--- src/rtl/key_loader_pkg.sv ---
// key_loader_pkg
// Shared constants for the key loader: default geometry, word-counter
// width helper and the FSM state encodings.
package key_loader_pkg;

  localparam int KEY_WIDTH_DEF  = 32;
  localparam int WORD_WIDTH_DEF = 8;
  localparam int WORDS          = KEY_WIDTH_DEF / WORD_WIDTH_DEF;
  localparam int CNT_W          = $clog2(WORDS + 1);

  // State | meaning
  // IDLE    | waiting for load_start, decoy on key_out
  // LOAD    | accepting data beats then the checksum beat
  // CHECK   | one cycle, compare checksum with accumulator
  // ARMED   | verified key on key_out, terminal until reset
  // FAIL    | checksum mismatch, decoy on key_out, retry allowed
  // LOCKOUT | retry budget exhausted, terminal until reset
  localparam logic [2:0] ST_IDLE    = 3'd0;
  localparam logic [2:0] ST_LOAD    = 3'd1;
  localparam logic [2:0] ST_CHECK   = 3'd2;
  localparam logic [2:0] ST_ARMED   = 3'd3;
  localparam logic [2:0] ST_FAIL    = 3'd4;
  localparam logic [2:0] ST_LOCKOUT = 3'd5;

  // Counter must reach WORDS (the checksum slot), hence words+1 codes.
  function automatic int cnt_width(input int words);
    return $clog2(words + 1);
  endfunction

endpackage

--- src/rtl/key_loader_accum.sv ---
// key_word_accum
// Shadow register that collects the key one word at a time plus the
// running XOR of all words written.
// Ports:
//   clk, rst  - clock, async active-high reset
//   clr       - zero shadow and accumulator (priority over load_en)
//   load_en   - write data into word slot idx and fold it into acc
//   idx       - word slot, 0 = least significant word
//   data      - word payload
//   shadow    - collected key (never exposed directly downstream)
//   acc       - XOR of all words written since the last clear
module key_word_accum
  import key_loader_pkg::*;
#(
  parameter int KEY_WIDTH  = KEY_WIDTH_DEF,
  parameter int WORD_WIDTH = WORD_WIDTH_DEF,
  parameter int CW         = CNT_W
) (
  input  logic                  clk,
  input  logic                  rst,
  input  logic                  clr,
  input  logic                  load_en,
  input  logic [CW-1:0]         idx,
  input  logic [WORD_WIDTH-1:0] data,
  output logic [KEY_WIDTH-1:0]  shadow,
  output logic [WORD_WIDTH-1:0] acc
);

  localparam int N_WORDS = KEY_WIDTH / WORD_WIDTH;

  logic [KEY_WIDTH-1:0]  shadow_q, shadow_d;
  logic [WORD_WIDTH-1:0] acc_q, acc_d;

  always_comb begin
    shadow_d = shadow_q;
    acc_d    = acc_q;
    if (clr) begin
      shadow_d = '0;
      acc_d    = '0;
    end else if (load_en) begin
      for (int k = 0; k < N_WORDS; k++) begin
        if (int'(idx) == k) shadow_d[k*WORD_WIDTH +: WORD_WIDTH] = data;
      end
      acc_d = acc_q ^ data;
    end
  end

  always_ff @(posedge clk or posedge rst) begin
    if (rst) begin
      shadow_q <= '0;
      acc_q    <= '0;
    end else begin
      shadow_q <= shadow_d;
      acc_q    <= acc_d;
    end
  end

  assign shadow = shadow_q;
  assign acc    = acc_q;

endmodule

--- src/rtl/key_loader.sv ---
// key_loader
// Receives an unlock key as byte beats on a valid/ready stream, verifies
// an XOR checksum beat and only then drives the key to the locked netlist.
// A decoy value is driven at all other times; MAX_RETRY bad checksums
// lock the block until reset.
// Ports:
//   clk, rst    - clock, async active-high reset
//   load_start  - one-cycle request to start (or retry) a load
//   s_valid, s_data, s_ready - key stream, beat = s_valid && s_ready
//   key_out     - key bus, bit i drives keyIn_0_i
//   key_valid   - key_out holds the verified key
//   busy        - loading or checking
//   err         - last attempt failed its checksum
//   lockout     - refused until reset
//   retry_cnt   - failed attempts so far
module key_loader
  import key_loader_pkg::*;
#(
  parameter int                   KEY_WIDTH  = KEY_WIDTH_DEF,
  parameter int                   WORD_WIDTH = WORD_WIDTH_DEF,
  parameter logic [KEY_WIDTH-1:0] DECOY      = '0,
  parameter int                   MAX_RETRY  = 3
) (
  input  logic                  clk,
  input  logic                  rst,
  input  logic                  load_start,
  input  logic                  s_valid,
  input  logic [WORD_WIDTH-1:0] s_data,
  output logic                  s_ready,
  output logic [KEY_WIDTH-1:0]  key_out,
  output logic                  key_valid,
  output logic                  busy,
  output logic                  err,
  output logic                  lockout,
  output logic [2:0]            retry_cnt
);

  localparam int N_WORDS = KEY_WIDTH / WORD_WIDTH;
  localparam int CW      = cnt_width(N_WORDS);

  logic [2:0]            state_q, state_d;
  logic [CW-1:0]         cnt_q, cnt_d;
  logic [WORD_WIDTH-1:0] csum_q, csum_d;
  logic [KEY_WIDTH-1:0]  key_q, key_d;
  logic                  key_valid_q, key_valid_d;
  logic                  err_q, err_d;
  logic [2:0]            retry_q, retry_d;

  logic                  clr, load_en, beat;
  logic [2:0]            retry_inc;
  logic [KEY_WIDTH-1:0]  shadow;
  logic [WORD_WIDTH-1:0] acc;

  assign beat      = s_valid && (state_q == ST_LOAD);
  assign retry_inc = retry_q + 3'd1;

  key_word_accum #(
    .KEY_WIDTH (KEY_WIDTH),
    .WORD_WIDTH(WORD_WIDTH),
    .CW        (CW)
  ) u_accum (
    .clk    (clk),
    .rst    (rst),
    .clr    (clr),
    .load_en(load_en),
    .idx    (cnt_q),
    .data   (s_data),
    .shadow (shadow),
    .acc    (acc)
  );

  always_comb begin
    state_d     = state_q;
    cnt_d       = cnt_q;
    csum_d      = csum_q;
    key_d       = key_q;
    key_valid_d = key_valid_q;
    err_d       = err_q;
    retry_d     = retry_q;
    clr         = 1'b0;
    load_en     = 1'b0;

    case (state_q)
      ST_IDLE, ST_FAIL: begin
        if (load_start) begin
          state_d = ST_LOAD;
          cnt_d   = '0;
          clr     = 1'b1;
        end
      end
      ST_LOAD: begin
        if (beat) begin
          if (cnt_q == CW'(N_WORDS)) begin
            csum_d  = s_data;
            state_d = ST_CHECK;
          end else begin
            load_en = 1'b1;
            cnt_d   = cnt_q + 1'b1;
          end
        end
      end
      ST_CHECK: begin
        if (csum_q == acc) begin
          // Only path by which the shadow register reaches key_out.
          state_d     = ST_ARMED;
          key_d       = shadow;
          key_valid_d = 1'b1;
          err_d       = 1'b0;
        end else begin
          retry_d = retry_inc;
          err_d   = 1'b1;
          state_d = (retry_inc == 3'(MAX_RETRY)) ? ST_LOCKOUT : ST_FAIL;
        end
      end
      ST_ARMED:   state_d = ST_ARMED;
      ST_LOCKOUT: state_d = ST_LOCKOUT;
      default:    state_d = ST_IDLE;
    endcase
  end

  always_ff @(posedge clk or posedge rst) begin
    if (rst) begin
      state_q     <= ST_IDLE;
      cnt_q       <= '0;
      csum_q      <= '0;
      key_q       <= DECOY;
      key_valid_q <= 1'b0;
      err_q       <= 1'b0;
      retry_q     <= 3'd0;
    end else begin
      state_q     <= state_d;
      cnt_q       <= cnt_d;
      csum_q      <= csum_d;
      key_q       <= key_d;
      key_valid_q <= key_valid_d;
      err_q       <= err_d;
      retry_q     <= retry_d;
    end
  end

  assign s_ready   = (state_q == ST_LOAD);
  assign busy      = (state_q == ST_LOAD) || (state_q == ST_CHECK);
  assign lockout   = (state_q == ST_LOCKOUT);
  assign key_out   = key_q;
  assign key_valid = key_valid_q;
  assign err       = err_q;
  assign retry_cnt = retry_q;

endmodule

--- config.mk ---
export PLATFORM = ihp-sg13g2
export DESIGN_NAME = key_loader
export DESIGN_NICKNAME = d
export VERILOG_FILES = /design/src/rtl/key_loader_pkg.sv /design/src/rtl/key_loader_accum.sv /design/src/rtl/key_loader.sv
export SDC_FILE = /design/constraint.sdc
export NUM_CORES = 1
export LEC_CHECK = 0
export BUFFER_PORTS_ARGS = -buffer_cell sg13g2_buf_2
export CORE_ASPECT_RATIO = 0.7
export CORE_MARGIN = 20
export CORE_UTILIZATION = 40
export DETAILED_ROUTE_END_ITERATION = 10
export PLACE_DENSITY = 0.67
export SETUP_SLACK_MARGIN = 0.02
export SYNTH_ARGS = -nofsm -noshare
export SYNTH_HDL_FRONTEND = slang
export SYNTH_SLANG_ARGS = --single-unit
export TNS_END_PERCENT = 5
--- constraint.sdc ---
create_clock -name clk -period 5.1 [get_ports clk]
set_input_delay 0.255 -clock clk [delete_from_list [all_inputs] [get_ports clk]]
set_output_delay 0.255 -clock clk [all_outputs]
set_load 0.05 [all_outputs]
--- ihp-sg13g2_excerpts/config.mk ---
# Some lines of ihp-sg13g2/config.mk
# The design's config.mk overrides what is set with ?=.
export DONT_USE_CELLS += \
sg13g2_lgcp_1 \
sg13g2_sighold \
sg13g2_slgcp_1 \
sg13g2_dfrbp_2
export MIN_ROUTING_LAYER    ?= Metal2
export MAX_ROUTING_LAYER    ?= Metal5
--- ihp-sg13g2_excerpts/tech.lef ---
# Some lines of ihp-sg13g2/lef/sg13g2_tech.lef
LAYER Metal2
  TYPE ROUTING ;
  DIRECTION VERTICAL ;
  PITCH 0.48 ;
  WIDTH 0.20 ;
END Metal2
LAYER Metal3
  TYPE ROUTING ;
  DIRECTION HORIZONTAL ;
  PITCH 0.42 ;
  WIDTH 0.20 ;
END Metal3
LAYER Metal4
  TYPE ROUTING ;
  DIRECTION VERTICAL ;
  PITCH 0.48 ;
  WIDTH 0.20 ;
END Metal4
LAYER Metal5
  TYPE ROUTING ;
  DIRECTION HORIZONTAL ;
  PITCH 0.42 ;
  WIDTH 0.20 ;
END Metal5
# Some lines of ihp-sg13g2/lef/sg13g2_stdcell.lef
SITE CoreSite
  CLASS CORE ;
  SIZE 0.48 BY 3.78 ;
END CoreSite
--- ihp-sg13g2_excerpts/setRC.tcl ---
# Some lines of ihp-sg13g2/setRC.tcl
# kohm/um and pF/um, for estimates until the routed wires are extracted.
set_layer_rc -layer Metal2 -resistance 2.53519E-03 -capacitance 1.69121E-04
set_layer_rc -layer Metal3 -resistance 1.54329E-03 -capacitance 1.82832E-04
set_layer_rc -layer Metal4 -resistance 6.31424E-04 -capacitance 1.66454E-04
set_layer_rc -layer Metal5 -resistance 6.84051E-04 -capacitance 8.57431E-05
set_wire_rc -signal -resistance 2.07259E-03 -capacitance 1.73072E-04
set_wire_rc -clock -resistance 2.48603E-03 -capacitance 1.44812E-04
--- ihp-sg13g2_excerpts/cells.lib ---
/* Excerpt of the cell library that the flow read, with its values unchanged. It holds, for a
   selection of cell families, the type with the most total area after synthesis of the first run.
   Some cells of the worst setup path after layout of the first run are included. Some of that
   path's arcs have their delay table, in full. Further tables are examples, with their first few
   index points only. Everything else is left out. */
/* ihp-sg13g2/lib/sg13g2_stdcell_typ_1p20V_25C.lib */
library (sg13g2_stdcell_typ_1p20V_25C) {
  delay_model : table_lookup;
  capacitive_load_unit (1,pf);
  leakage_power_unit : "1pW";
  time_unit : "1ns";
  voltage_unit : "1V";
  nom_temperature : 25;
  nom_voltage : 1.2;
  operating_conditions (sg13g2_stdcell_typ_1p20V_25C) {
    process : 1;
    temperature : 25;
    voltage : 1.2;
  }
  lu_table_template (TIMING_DELAY_7x7ds1) {
    variable_1 : input_net_transition;
    variable_2 : total_output_net_capacitance;
  }
  power_lut_template (passive_POWER_7x1ds1) {
    variable_1 : input_transition_time;
  }
  cell (sg13g2_a21oi_1) {
    area : 9.072;
    cell_leakage_power : 114.477;
    pin (Y) {
      direction : "output";
      function : "!((A1*A2)+B1)";
    }
    pin (A1) {
      direction : "input";
      capacitance : 0.00301392;
    }
    pin (A2) {
      direction : "input";
      capacitance : 0.00304949;
    }
    pin (B1) {
      direction : "input";
      capacitance : 0.00287829;
    }
  }
  cell (sg13g2_dfrbpq_1) {
    area : 48.9888;
    cell_leakage_power : 510.516;
    pin (Q) {
      direction : "output";
      function : "IQ";
    }
    pin (CLK) {
      direction : "input";
      capacitance : 0.00276968;
      internal_power () {
        rise_power (passive_POWER_7x1ds1) {
          index_1 ("0.0186, 0.0966");
          values ( \
            "0.0110468, 0.0106605" \
          );
        }
      }
    }
    pin (D) {
      direction : "input";
      capacitance : 0.00141962;
    }
    pin (RESET_B) {
      direction : "input";
      capacitance : 0.00508666;
    }
    ff (IQ,IQN) {
      clear : "RESET_B'";
      clocked_on : "CLK";
      next_state : "D";
    }
  }
  cell (sg13g2_mux2_1) {
    area : 18.144;
    cell_leakage_power : 246.339;
    pin (X) {
      direction : "output";
      function : "(!S*A0)+(S*A1)";
    }
    pin (A0) {
      direction : "input";
      capacitance : 0.00278055;
    }
    pin (A1) {
      direction : "input";
      capacitance : 0.00288461;
    }
    pin (S) {
      direction : "input";
      capacitance : 0.00505031;
    }
  }
  cell (sg13g2_nand2_1) {
    area : 7.2576;
    cell_leakage_power : 81.2456;
    pin (Y) {
      direction : "output";
      function : "!(A*B)";
    }
    pin (A) {
      direction : "input";
      capacitance : 0.00288593;
    }
    pin (B) {
      direction : "input";
      capacitance : 0.00297812;
    }
  }
  cell (sg13g2_nand3_1) {
    area : 9.072;
    pin (Y) {
      direction : "output";
      function : "!(A*B*C)";
      timing () {
        related_pin : "B";
        timing_sense : negative_unate;
        timing_type : combinational;
        cell_fall (TIMING_DELAY_7x7ds1) {
          index_1 ("0.0186, 0.0966, 0.174, 0.3294, 0.6408, 1.263, 2.5074");
          index_2 ("0.001, 0.0234, 0.039, 0.0648, 0.108, 0.18, 0.3");
          values ( \
            "0.0533148, 0.188643, 0.281644, 0.435409, 0.692412, 1.12095, 1.83511", \
            "0.0793009, 0.223065, 0.316535, 0.470481, 0.727995, 1.15692, 1.87092", \
            "0.0964369, 0.254611, 0.349713, 0.504202, 0.761771, 1.19054, 1.9057", \
            "0.119542, 0.308527, 0.411013, 0.569884, 0.82877, 1.25777, 1.97299", \
            "0.151558, 0.395689, 0.514605, 0.689952, 0.960926, 1.39386, 2.10871", \
            "0.19783, 0.52577, 0.675432, 0.886294, 1.19177, 1.65365, 2.38264", \
            "0.268195, 0.709684, 0.911292, 1.18024, 1.55747, 2.09096, 2.88425" \
          );
        }
      }
    }
    pin (A) {
      direction : "input";
      capacitance : 0.00287977;
    }
    pin (B) {
      direction : "input";
      capacitance : 0.00300949;
    }
    pin (C) {
      direction : "input";
      capacitance : 0.00297917;
    }
  }
  cell (sg13g2_nor4_2) {
    area : 21.7728;
    pin (Y) {
      direction : "output";
      function : "!(A+B+C+D)";
      timing () {
        related_pin : "A";
        timing_sense : negative_unate;
        timing_type : combinational;
        cell_rise (TIMING_DELAY_7x7ds1) {
          index_1 ("0.0186, 0.0966, 0.174, 0.3294, 0.6408, 1.263, 2.5074");
          index_2 ("0.001, 0.0468, 0.078, 0.1296, 0.216, 0.36, 0.6");
          values ( \
            "0.111204, 0.386114, 0.570494, 0.875226, 1.38517, 2.23498, 3.65122", \
            "0.13666, 0.41212, 0.597162, 0.9026, 1.41326, 2.26325, 3.67965", \
            "0.153314, 0.431654, 0.616906, 0.92241, 1.43355, 2.28362, 3.69974", \
            "0.175937, 0.465974, 0.651832, 0.95763, 1.47227, 2.31937, 3.73643", \
            "0.202236, 0.523651, 0.715443, 1.02435, 1.53574, 2.3867, 3.80406", \
            "0.226634, 0.61119, 0.819002, 1.14323, 1.66535, 2.51877, 3.93516", \
            "0.251214, 0.738489, 0.981652, 1.3404, 1.89618, 2.77534, 4.20275" \
          );
        }
      }
    }
    pin (A) {
      direction : "input";
      capacitance : 0.00575888;
    }
    pin (B) {
      direction : "input";
      capacitance : 0.00571716;
    }
    pin (C) {
      direction : "input";
      capacitance : 0.00567206;
    }
    pin (D) {
      direction : "input";
      capacitance : 0.00553397;
    }
  }
}
### The excerpt's cells in the synthesized netlist of the first run

Cells by type:

| cell type | number | total area (um^2) |
|---|---|---|
| dfrbpq_1 | 91 | 4,458.0 |
| mux2_1 | 40 | 725.8 |
| nand2_1 | 64 | 464.5 |
| a21oi_1 | 35 | 317.5 |
| nand3_1 | 11 | 99.8 |
| nor4_2 | 3 | 65.3 |
| other types (20) | 97 | 1,068.6 |
| total | 341 | 7,199.5 |

### Cell delays on the worst setup path of the routed design of the first run

With extracted wires. A load is pins plus wire; the timer also models wire resistance, so a delay can differ from the table's value at that load.

| launch | value |
|---|---|
| path type | register to register |
| clock arrival at the launching flip-flop | 0.2910 ns |

Arc by arc:

| cell type | arc | transitions | input wire delay (ns) | slew at the input (ns) | output load (pF) | arc delay (ns) |
|---|---|---|---|---|---|---|
| dfrbpq_1 | CLK to Q | rise to fall | 0.0000 | 0.0278 | 0.0111 | 0.1835 |
| xor2_1 | A to X | fall to fall | 0.0001 | 0.0426 | 0.0105 | 0.1228 |
| nor4_2 | A to Y | fall to rise | 0.0001 | 0.0832 | 0.0162 | 0.2238 |
| nand3_1 | B to Y | rise to fall | 0.0002 | 0.1914 | 0.0234 | 0.2599 |
| buf_1 | A to X | fall to fall | 0.0006 | 0.2295 | 0.0458 | 0.2237 |
| buf_1 | A to X | fall to fall | 0.0016 | 0.1479 | 0.0536 | 0.2228 |
| mux2_1 | S to X | fall to rise | 0.0018 | 0.1707 | 0.0067 | 0.1863 |

| end of the path | value |
|---|---|
| arrival time | 1.7183 ns |
| data required time | 5.2712 ns |
| setup slack | 3.5529 ns |

==> flow_summary.json, run 1 <==
{
  "power_switching_w": 0.000541,
  "arrival_ps": 1720,
  "nets": 435,
  "final_area_sq_um": 8390,
  "yosysWarningCount": 1,
  "skew_ps": 6.89,
  "dieArea_sq_um": 30500,
  "rrSetupSlack_ps": 3550,
  "wire_per_inst_um": 27.8,
  "multi_input_area_sq_um": 2450,
  "synth-simple-area-share": 0.145,
  "synth-xor-area-share": 0.0383,
  "fillCellCount": 938,
  "h-tree-depth": 4,
  "fin_ws_ps": 3550,
  "boundaryPins": 52,
  "place.gp.congestion": 0.502,
  "p_per_area_nw_per_um2": 292,
  "cp_cell_sequence": "xor2_1 > nor4_2 > nand3_1 > buf_1 > buf_1 > mux2_1",
  "area_growth_pct": 16.6,
  "metal3_length_mm": 5.69,
  "vdd_ir_drop_max_mv": 10.6,
  "clockRootBuffer": "buf_8",
  "setup_violations": 0,
  "hold_class": "in -> reg",
  "clock_sinks": 91,
  "grt_usage": 0.0525,
  "grt_max_degree": 17,
  "endpoint_kind": "register",
  "regToRegStartpoint": "csum_q[5]",
  "slew_headroom": 0.890,
  "grt_pass1_vias": 2706,
  "synth.avg_cell_area_sq_um": 21.1,
  "ant_nets": 0,
  "drive_gt1_frac": 0.181,
  "critical-path-top-delay-family": "simple AND/OR/NAND/NOR gates",
  "syn_nets": 353,
  "yosys.cell_types.count": 26,
  "ys.flop_type": "dfrbpq_1",
  "clkTransAtPathRegs_ps": 30,
  "syn_area_sq_um": 7200,
  "worstHoldEndpoint": "state_q[0]",
  "cp_max_fo": 8,
  "clockPowerShare": 0.278,
  "yosysSeqAreaShare": 0.619,
  "cts_resized": 0,
  "fmax_mhz": 646,
  "clock_latency_ps": 290,
  "hold_viol": 0,
  "die_w_um": 200,
  "antenna_found_initial": 0,
  "wirelength_mm": 11.8,
  "vias_per_cell": 5.98,
  "cp-start-kind": "register",
  "dp.cells": 404,
  "start_util": 0.426,
  "worst_path_most_repeated_cell": "buf_1",
  "worstHoldStart": "load_start",
  "n_antenna_cell": 0,
  "synth_comb_area_leader": "simple AND/OR/NAND/NOR gates",
  "seq_power_share": 0.552,
  "drc": 0,
  "placed_area_sq_um": 7620,
  "cpPeakStageDelay_ps": 260,
  "cap_violations": 0,
  "whs_path_depth": 3,
  "io_buffers": 51,
  "p_int_w": 0.00191,
  "postCtsSetupBuffers": 0,
  "regArea_sq_um": 4460,
  "post-synth-top-area-fraction": 0.619,
  "fin_crit_sh": 0.303,
  "violations": "max-fanout violations",
  "dr.pass1.iters": 4,
  "vias": 2547,
  "drtIter0Drc": 89,
  "swShare": 0.221,
  "wl_metal4_um": 165,
  "cp_num_buf_inv": 2,
  "synth_compound_area_frac": 0.0557,
  "coreArea_sq_um": 16900,
  "row_count": 28,
  "yosysMostFrequentCell": "dfrbpq_1",
  "clockBufferDepth": 2,
  "cts_tree": "done",
  "combPwrFrac": 0.170,
  "cpMaxStageDelayCell": "nand3_1",
  "netlist_instances": 341,
  "yosysTopAreaCell": "dfrbpq_1",
  "tightest_slew_ps": 275,
  "total_power_w": 0.00245,
  "grt_pass1_wl_mm": 17.9,
  "worstReg2RegEnd": "key_out[1]",
  "run_status": "finished, violations left",
  "dp_hpwl_mm": 8.87,
  "grt-ovfl-total": 0,
  "setup_tns_ps": 0,
  "drv_fanout": 1,
  "hold_buffers": 0,
  "synthMuxAreaShare": 0.101,
  "rsz0062_at_grt": "no",
  "critPathRequiredTime_ps": 5270,
  "synth_commonest_cells": "91 x dfrbpq_1, 64 x nand2_1, 40 x mux2_1",
  "dieHeight_um": 152,
  "cts_buffers": 17,
  "reg2reg_depth": 6,
  "finalCriticalPeriod_ps": 1550,
  "drv_slew": 0,
  "place_ws_ps": 3310,
  "instances_no_fill": 426,
  "taps": 0,
  "p_leak_nw": 588,
  "yosys-top-cells-area": "dfrbpq_1 62%, mux2_1 10%, nand2_1 6.5%",
  "ys_seq_elements": 91,
  "wl_metal2_mm": 5.97,
  "worst-setup-path-type": "reg -> reg"
}
## power by group through the flow
stage               Clock (W)  Combinational, W  Sequential, W
floorplan                   0          0.000299        0.00137
global placement            0          0.000407        0.00136
detailed placement          0          0.000416        0.00136
CTS                  0.000693          0.000418        0.00136
global route         0.000718          0.000455        0.00137
finish               0.000681          0.000415        0.00135
## cells by family after synthesis
group | after synthesis
compound gates | 44
flops | 91
simple gates | 123
mux | 40
buf+inv | 24
xor+xnor | 19
## worst max path at each step
stage / start / end / slack (ps) / cells after the start
floorplan: rst / cnt_q[0] / 3070 / 1
global placement: rst / key_valid / 3390 / 7
detailed placement: rst / key_out[20] / 3310 / 7
CTS: csum_q[5] / key_out[2] / 3530 / 6
global route: state_q[1] / key_out[2] / 3430 / 6
finish: csum_q[5] / key_out[1] / 3550 / 6
## placed cells by master, fill, tap and decap left out, drive strengths merged, types with 11 or more instances in the layout
cell / count
a21oi: 35
buf: 97
dfrbpq: 91
inv: 12
mux2: 40
nand2: 67
nand2b: 12
nand3: 11
nor2: 14
xor2: 16
## registers in the layout, summed over array words and instances (netlist names)
register and flops:
cnt_q 3, csum_q 8, err 1, key_out 32, key_valid 1, retry_cnt 3
state_q 3, u_accum.acc 8, u_accum.shadow 32
## final cells by class
type,instances,share of cell area
Sequential cell,91,0.531
Clock buffer,17,0.0893
Inverter,7,0.00454
Timing Repair Buffer,80,0.0802
Multi-Input combinational cell,226,0.291
Clock inverter,5,0.00324
## per-stage QoR
stage,hold WS (ps),utilization
finish,159,0.496
global route,174,0.496
CTS,151,0.496
detailed placement,278,0.450
global placement,278,0.450
floorplan,277,-
## worst reg2reg max path: stages, from the launching register on
cell      delay, ps
dfrbpq_1        180
xor2_1          120
nor4_2          220
nand3_1         260
buf_1           220
buf_1           220
mux2_1          190
## layer usage
layer,share of wire,vias to the layer above,global-route usage
Metal1,-,1383,-
Metal4,0.014,0,0
Metal2,0.51,1125,0.116
Metal5,0,-,0
Metal3,0.48,39,0.0958
Power figures use the tool's default switching activity.
==> run 2, diff against run 1 <==
- ABC_AREA: not set -> 1
- clock period: 5.1 -> 1.5 ns (I/O delays scaled with it)
==> run 2 against run 1 <==
Net effect:
- the run still ends with max-fanout violations unresolved
- via count up 15%
- sequential power rose to 3.5 times the previous value
- register-to-register slack got worse by 3300 ps
- final area is 2.8% higher
- critical path depth grew 2
- synthesized cell count rose by 21%
==> flow_summary.json, run 2 <==
{
  "coreArea_sq_um": 16900,
  "boundaryPins": 52,
  "row_count": 28,
  "netlist_instances": 411,
  "worst-setup-path-type": "reg -> reg",
  "dieArea_sq_um": 30500,
  "cap_violations": 0,
  "nets": 529,
  "wirelength_mm": 12.3,
  "vias_per_cell": 5.63,
  "place_ws_ps": 234,
  "antenna_found_initial": 0,
  "synth_commonest_cells": "93 x nand2_1, 91 x dfrbpq_1, 79 x o21ai_1",
  "setup_violations": 0,
  "clkTransAtPathRegs_ps": 30,
  "drive_gt1_frac": 0.158,
  "yosysWarningCount": 1,
  "critical-path-top-delay-family": "simple AND/OR/NAND/NOR gates",
  "yosys-top-cells-area": "dfrbpq_1 62%, o21ai_1 10%, nand2_1 9.4%",
  "instances_no_fill": 520,
  "cp_cell_sequence": "inv_4 > nand3_1 > nor2b_2 > nand2_2 > o21ai_1 > buf_2 > nand2_1 > o21ai_1",
  "regArea_sq_um": 4460,
  "hold_class": "in -> async",
  "clockRootBuffer": "buf_8",
  "hold_viol": 0,
  "grt_usage": 0.0562,
  "cts_tree": "done",
  "p_per_area_nw_per_um2": 1070,
  "start_util": 0.425,
  "ys_seq_elements": 91,
  "yosys.cell_types.count": 24,
  "drc": 0,
  "dr.pass1.iters": 4,
  "postCtsSetupBuffers": 0,
  "n_antenna_cell": 0,
  "yosysMostFrequentCell": "nand2_1",
  "worst_path_most_repeated_cell": "o21ai_1",
  "p_int_w": 0.00678,
  "final_area_sq_um": 8630,
  "layout_commonest_cell": "nand2_1",
  "synth.avg_cell_area_sq_um": 17.5,
  "rrSetupSlack_ps": 200,
  "skew_ps": 9.81,
  "mostFrequentLayoutCells": "93 x nand2_1, 91 x dfrbpq_1, 79 x o21ai_1",
  "power_switching_w": 0.00241,
  "regToRegStartpoint": "state_q[2]",
  "arrival_ps": 1460,
  "syn_nets": 423,
  "cpMaxStageDelayCell": "o21ai_1",
  "multi_input_area_sq_um": 2140,
  "wire_per_inst_um": 23.7,
  "fin_ws_ps": 203,
  "dieHeight_um": 152,
  "clockBufferDepth": 2,
  "drtIter0Drc": 163,
  "swShare": 0.262,
  "reg2reg_depth": 8,
  "placed_area_sq_um": 7720,
  "grt_pass1_vias": 3093,
  "cts_buffers": 17,
  "h-tree-depth": 4,
  "run_status": "finished, violations left",
  "ys.flop_type": "dfrbpq_1",
  "post-synth-top-area-fraction": 0.620,
  "die_w_um": 200,
  "grt_max_degree": 17,
  "fin_crit_sh": 0.864,
  "area_growth_pct": 20.0,
  "p_leak_nw": 574,
  "vias": 2925,
  "yosysSeqAreaShare": 0.620,
  "tightest_slew_ps": 297,
  "endpoint_kind": "register",
  "clockPowerShare": 0.254,
  "critPathRequiredTime_ps": 1660,
  "slew_headroom": 0.881,
  "cp-start-kind": "register",
  "fmax_mhz": 771,
  "taps": 0,
  "rsz0062_at_grt": "no",
  "fillCellCount": 958,
  "violations": "max-fanout violations",
  "drv_fanout": 1,
  "cp_num_buf_inv": 2,
  "worstReg2RegEnd": "u_accum.shadow[8]",
  "combPwrFrac": 0.226,
  "seq_power_share": 0.520,
  "finalCoreUtilization": 0.510,
  "cp_max_fo": 8,
  "drv_slew": 0,
  "finalCriticalPeriod_ps": 1300,
  "grt_pass1_wl_mm": 19.5,
  "clock_latency_ps": 300,
  "io_buffers": 51,
  "ant_nets": 0,
  "clock_sinks": 91,
  "setup_tns_ps": 0,
  "syn_area_sq_um": 7190,
  "dp.cells": 490,
  "place.gp.congestion": 0.500,
  "vdd_ir_drop_max_mv": 19.3,
  "dp_hpwl_mm": 9.55,
  "grt-ovfl-total": 0,
  "cpPeakStageDelay_ps": 270,
  "yosysTopAreaCell": "dfrbpq_1"
}
[run 2: changes by cell type in the layout (fill, tap and decap cells not counted), sizes merged, moves of 9 or more]
cell / delta
o21ai: +71
xor2: -15
buf: +15
nand2: +30
mux2: -40
inv: +52
and3: +9
a21oi: -25
[run 2: logic make-up after synthesis]
group	count (synthesis)	synth area share
AND/OR/NAND/NOR	144	0.161
AO/OA/AOI/OAI	90	0.114
flip-flops	91	0.620
XOR/XNOR	11	0.0222
buffers and inverters	75	0.0823
[run 2: cell type report]
cell class                      count  share of cell area
Sequential cell                    91               0.517
Inverter                           59              0.0393
Timing Repair Buffer              103               0.106
Clock buffer                       17              0.0869
Multi-Input combinational cell    245               0.248
Clock inverter                      5             0.00316
[run 2: metal layers]
layer | vias to the layer above | GRT usage | routed length, um
Metal5 | - | 0 | 0
Metal4 | 0 | 0 | 122
Metal3 | 18 | 0.107 | 6370
Metal2 | 1313 | 0.119 | 5840
Metal1 | 1594 | - | -
[run 2: how the worst max path moves through the flow]
stage,from,cells after the start,endpoint
4_1_cts,u_accum.acc[0],7,key_out[6]
5_1_grt,state_q[0],7,u_accum.shadow[8]
6_report,state_q[2],8,u_accum.shadow[8]
3_5_place_dp,state_q[2],8,u_accum.shadow[8]
3_3_place_gp,state_q[2],8,u_accum.shadow[9]
2_1_floorplan,rst,1,cnt_q[0]
[run 2: power groups by stage]
stage | clock network, W | registers, W | logic [W]
finish | 0.00233 | 0.00478 | 0.00208
global route | 0.00244 | 0.00483 | 0.00231
CTS | 0.00236 | 0.00478 | 0.00211
detailed placement | 0 | 0.00481 | 0.00208
global placement | 0 | 0.00478 | 0.00206
floorplan | 0 | 0.00514 | 0.00123
[run 2: what timing repair did]
item	4_1_cts	5_1_grt
hold buffers	8	0
gates resized for setup	0	0
endpoints found under the hold margin	15	0
[run 2: stage by stage]
| step | total power [W] | hold WS (ps) |
|---|---|---|
| 2_1_floorplan | 0.00637 | 197 |
| 3_3_place_gp | 0.00684 | 274 |
| 3_5_place_dp | 0.00689 | 282 |
| 4_1_cts | 0.00926 | 9.24 |
| 5_1_grt | 0.00959 | 11.9 |
| 6_report | 0.00919 | 25.8 |
==> run 3, diff against run 2 <==
- ABC_CLOCK_PERIOD_IN_PS: not set -> 1600
- CTS_BUF_LIST: not set -> sg13g2_buf_4 sg13g2_buf_8
- clock period: 1.5 -> 1.6 ns (I/O delays scaled with it)
==> run 3 against run 2 <==
Net effect:
- the flow still finishes with violations (max-fanout violations)
- die area unchanged
- count of clock-buffer cells in the layout unchanged
- worst hold slack improved by 30 ps
- first-iteration DRC count decreased by 29%
- critical endpoint is now u_accum.shadow[16]
- highest routed layer unchanged
==> flow_summary.json, run 3 (synthesized netlist as in run 2, its figures left out) <==
{
  "rsz0062_at_grt": "no",
  "cts_resized": 0,
  "die_w_um": 200,
  "dp_hpwl_mm": 9.47,
  "hold_class": "in -> reg",
  "dieArea_sq_um": 30500,
  "taps": 0,
  "place.gp.congestion": 0.495,
  "start_util": 0.425,
  "seq_power_share": 0.576,
  "grt_max_degree": 17,
  "clkTransAtPathRegs_ps": 30,
  "dr.pass1.iters": 4,
  "regArea_sq_um": 4460,
  "skew_ps": 5.06,
  "worstHoldEndpoint": "csum_q[4]",
  "clockBufferDepth": 2,
  "antenna_found_initial": 0,
  "nets": 518,
  "dieHeight_um": 152,
  "row_count": 28,
  "slew_headroom": 0.882,
  "total_power_w": 0.00776,
  "cp-startpoint": "state_q[2]",
  "clockPowerShare": 0.173,
  "area_growth_pct": 13.1,
  "fmax_mhz": 771,
  "tightest_slew_ps": 297,
  "p_per_area_nw_per_um2": 954,
  "boundaryPins": 52,
  "combPwrFrac": 0.251,
  "arrival_ps": 1400,
  "fillCellCount": 987,
  "coreArea_sq_um": 16900,
  "power_switching_w": 0.00213,
  "vias": 2892,
  "drv_fanout": 1,
  "cap_violations": 0,
  "n_antenna_cell": 0,
  "finalCoreUtilization": 0.480,
  "critPathRequiredTime_ps": 1700,
  "finalCriticalPeriod_ps": 1300,
  "drive_gt1_frac": 0.165,
  "grt_pass1_vias": 3036,
  "whs_path_depth": 3,
  "run_status": "finished, violations left",
  "clockRootBuffer": "buf_8",
  "p_int_w": 0.00563,
  "swShare": 0.274,
  "io_buffers": 51,
  "rrSetupSlack_ps": 300,
  "cp_max_fo": 6,
  "setup_tns_ps": 0,
  "reg2reg_depth": 8,
  "grt-ovfl-total": 0,
  "drc": 0,
  "multi_input_area_sq_um": 2140,
  "wire_per_inst_um": 23.7,
  "mostFrequentLayoutCells": "93 x nand2_1, 91 x dfrbpq_1, 79 x o21ai_1",
  "clock_sinks": 91,
  "layout_commonest_cell": "nand2_1",
  "p_leak_nw": 593,
  "fin_crit_sh": 0.811,
  "h-tree-depth": 4,
  "grt_pass1_wl_mm": 19.1,
  "vdd_ir_drop_max_mv": 7.03,
  "violations": "max-fanout violations",
  "hold_viol": 0,
  "drv_slew": 0,
  "wirelength_mm": 12.1,
  "cts_buffers": 17,
  "ant_nets": 0,
  "cp-start-kind": "register",
  "worstHoldStart": "s_data[4]",
  "worstReg2RegEnd": "u_accum.shadow[16]",
  "grt_usage": 0.0552,
  "cts_tree": "done",
  "regToRegStartpoint": "state_q[2]",
  "endpoint_kind": "register",
  "hold_buffers": 0,
  "setup_violations": 0,
  "vias_per_cell": 5.68,
  "postCtsSetupBuffers": 0,
  "clock_latency_ps": 230,
  "drtIter0Drc": 115,
  "worst-setup-path-type": "reg -> reg"
}
-- run 3: per-layer routing --
layer,part of all wire,up-vias,wire length (um),track usage
Metal1,-,1574,-,-
Metal2,0.46,1282,5600,0.116
Metal4,0.011,0,131,0
Metal3,0.53,36,6330,0.105
Metal5,0,-,0,0
-- run 3: critical path: stages (launching register included) --
cell      delay, ps
dfrbpq_1        210
inv_4            40
nand3_1         120
nor2b_2         110
nand2_2         100
o21ai_1         270
buf_1           200
nand2_1          70
o21ai_1          50
-- run 3: cell type report --
type                    instances  area share
multi-input cells             245       0.263
repair buffers                 92      0.0942
flip-flops and latches         91       0.548
clock buffers                  17      0.0493
inverters                      59      0.0417
clock inverters                 5     0.00335
-- run 3: worst max-delay path by stage --
stage	endpoint	cells past startpoint
finish	u_accum.shadow[16]	8
global route	u_accum.shadow[10]	8
CTS	u_accum.shadow[17]	8
detailed placement	u_accum.shadow[17]	8
global placement	u_accum.shadow[18]	8
floorplan	cnt_q[0]	1
-- run 3: power by group through the flow --
stage          Combinational, W  Sequential, W  Clock, W
6_report                0.00194        0.00447   0.00134
5_1_grt                 0.00216        0.00452   0.00143
4_1_cts                 0.00196        0.00448   0.00137
3_5_place_dp            0.00195        0.00451         0
3_3_place_gp            0.00191        0.00449         0
2_1_floorplan           0.00116        0.00482         0
-- run 3: through the flow --
step | cell area [sq um] | hold slack, ps | setup WS (ps) | std cells
floorplan | 7190 | 202 | 518 | 411
global placement | 7700 | 274 | 345 | 487
detailed placement | 7700 | 283 | 308 | 487
CTS | 8130 | 43.2 | 305 | 509
global route | 8130 | 55.3 | 162 | 509
finish | 8130 | 55.9 | 303 | 509
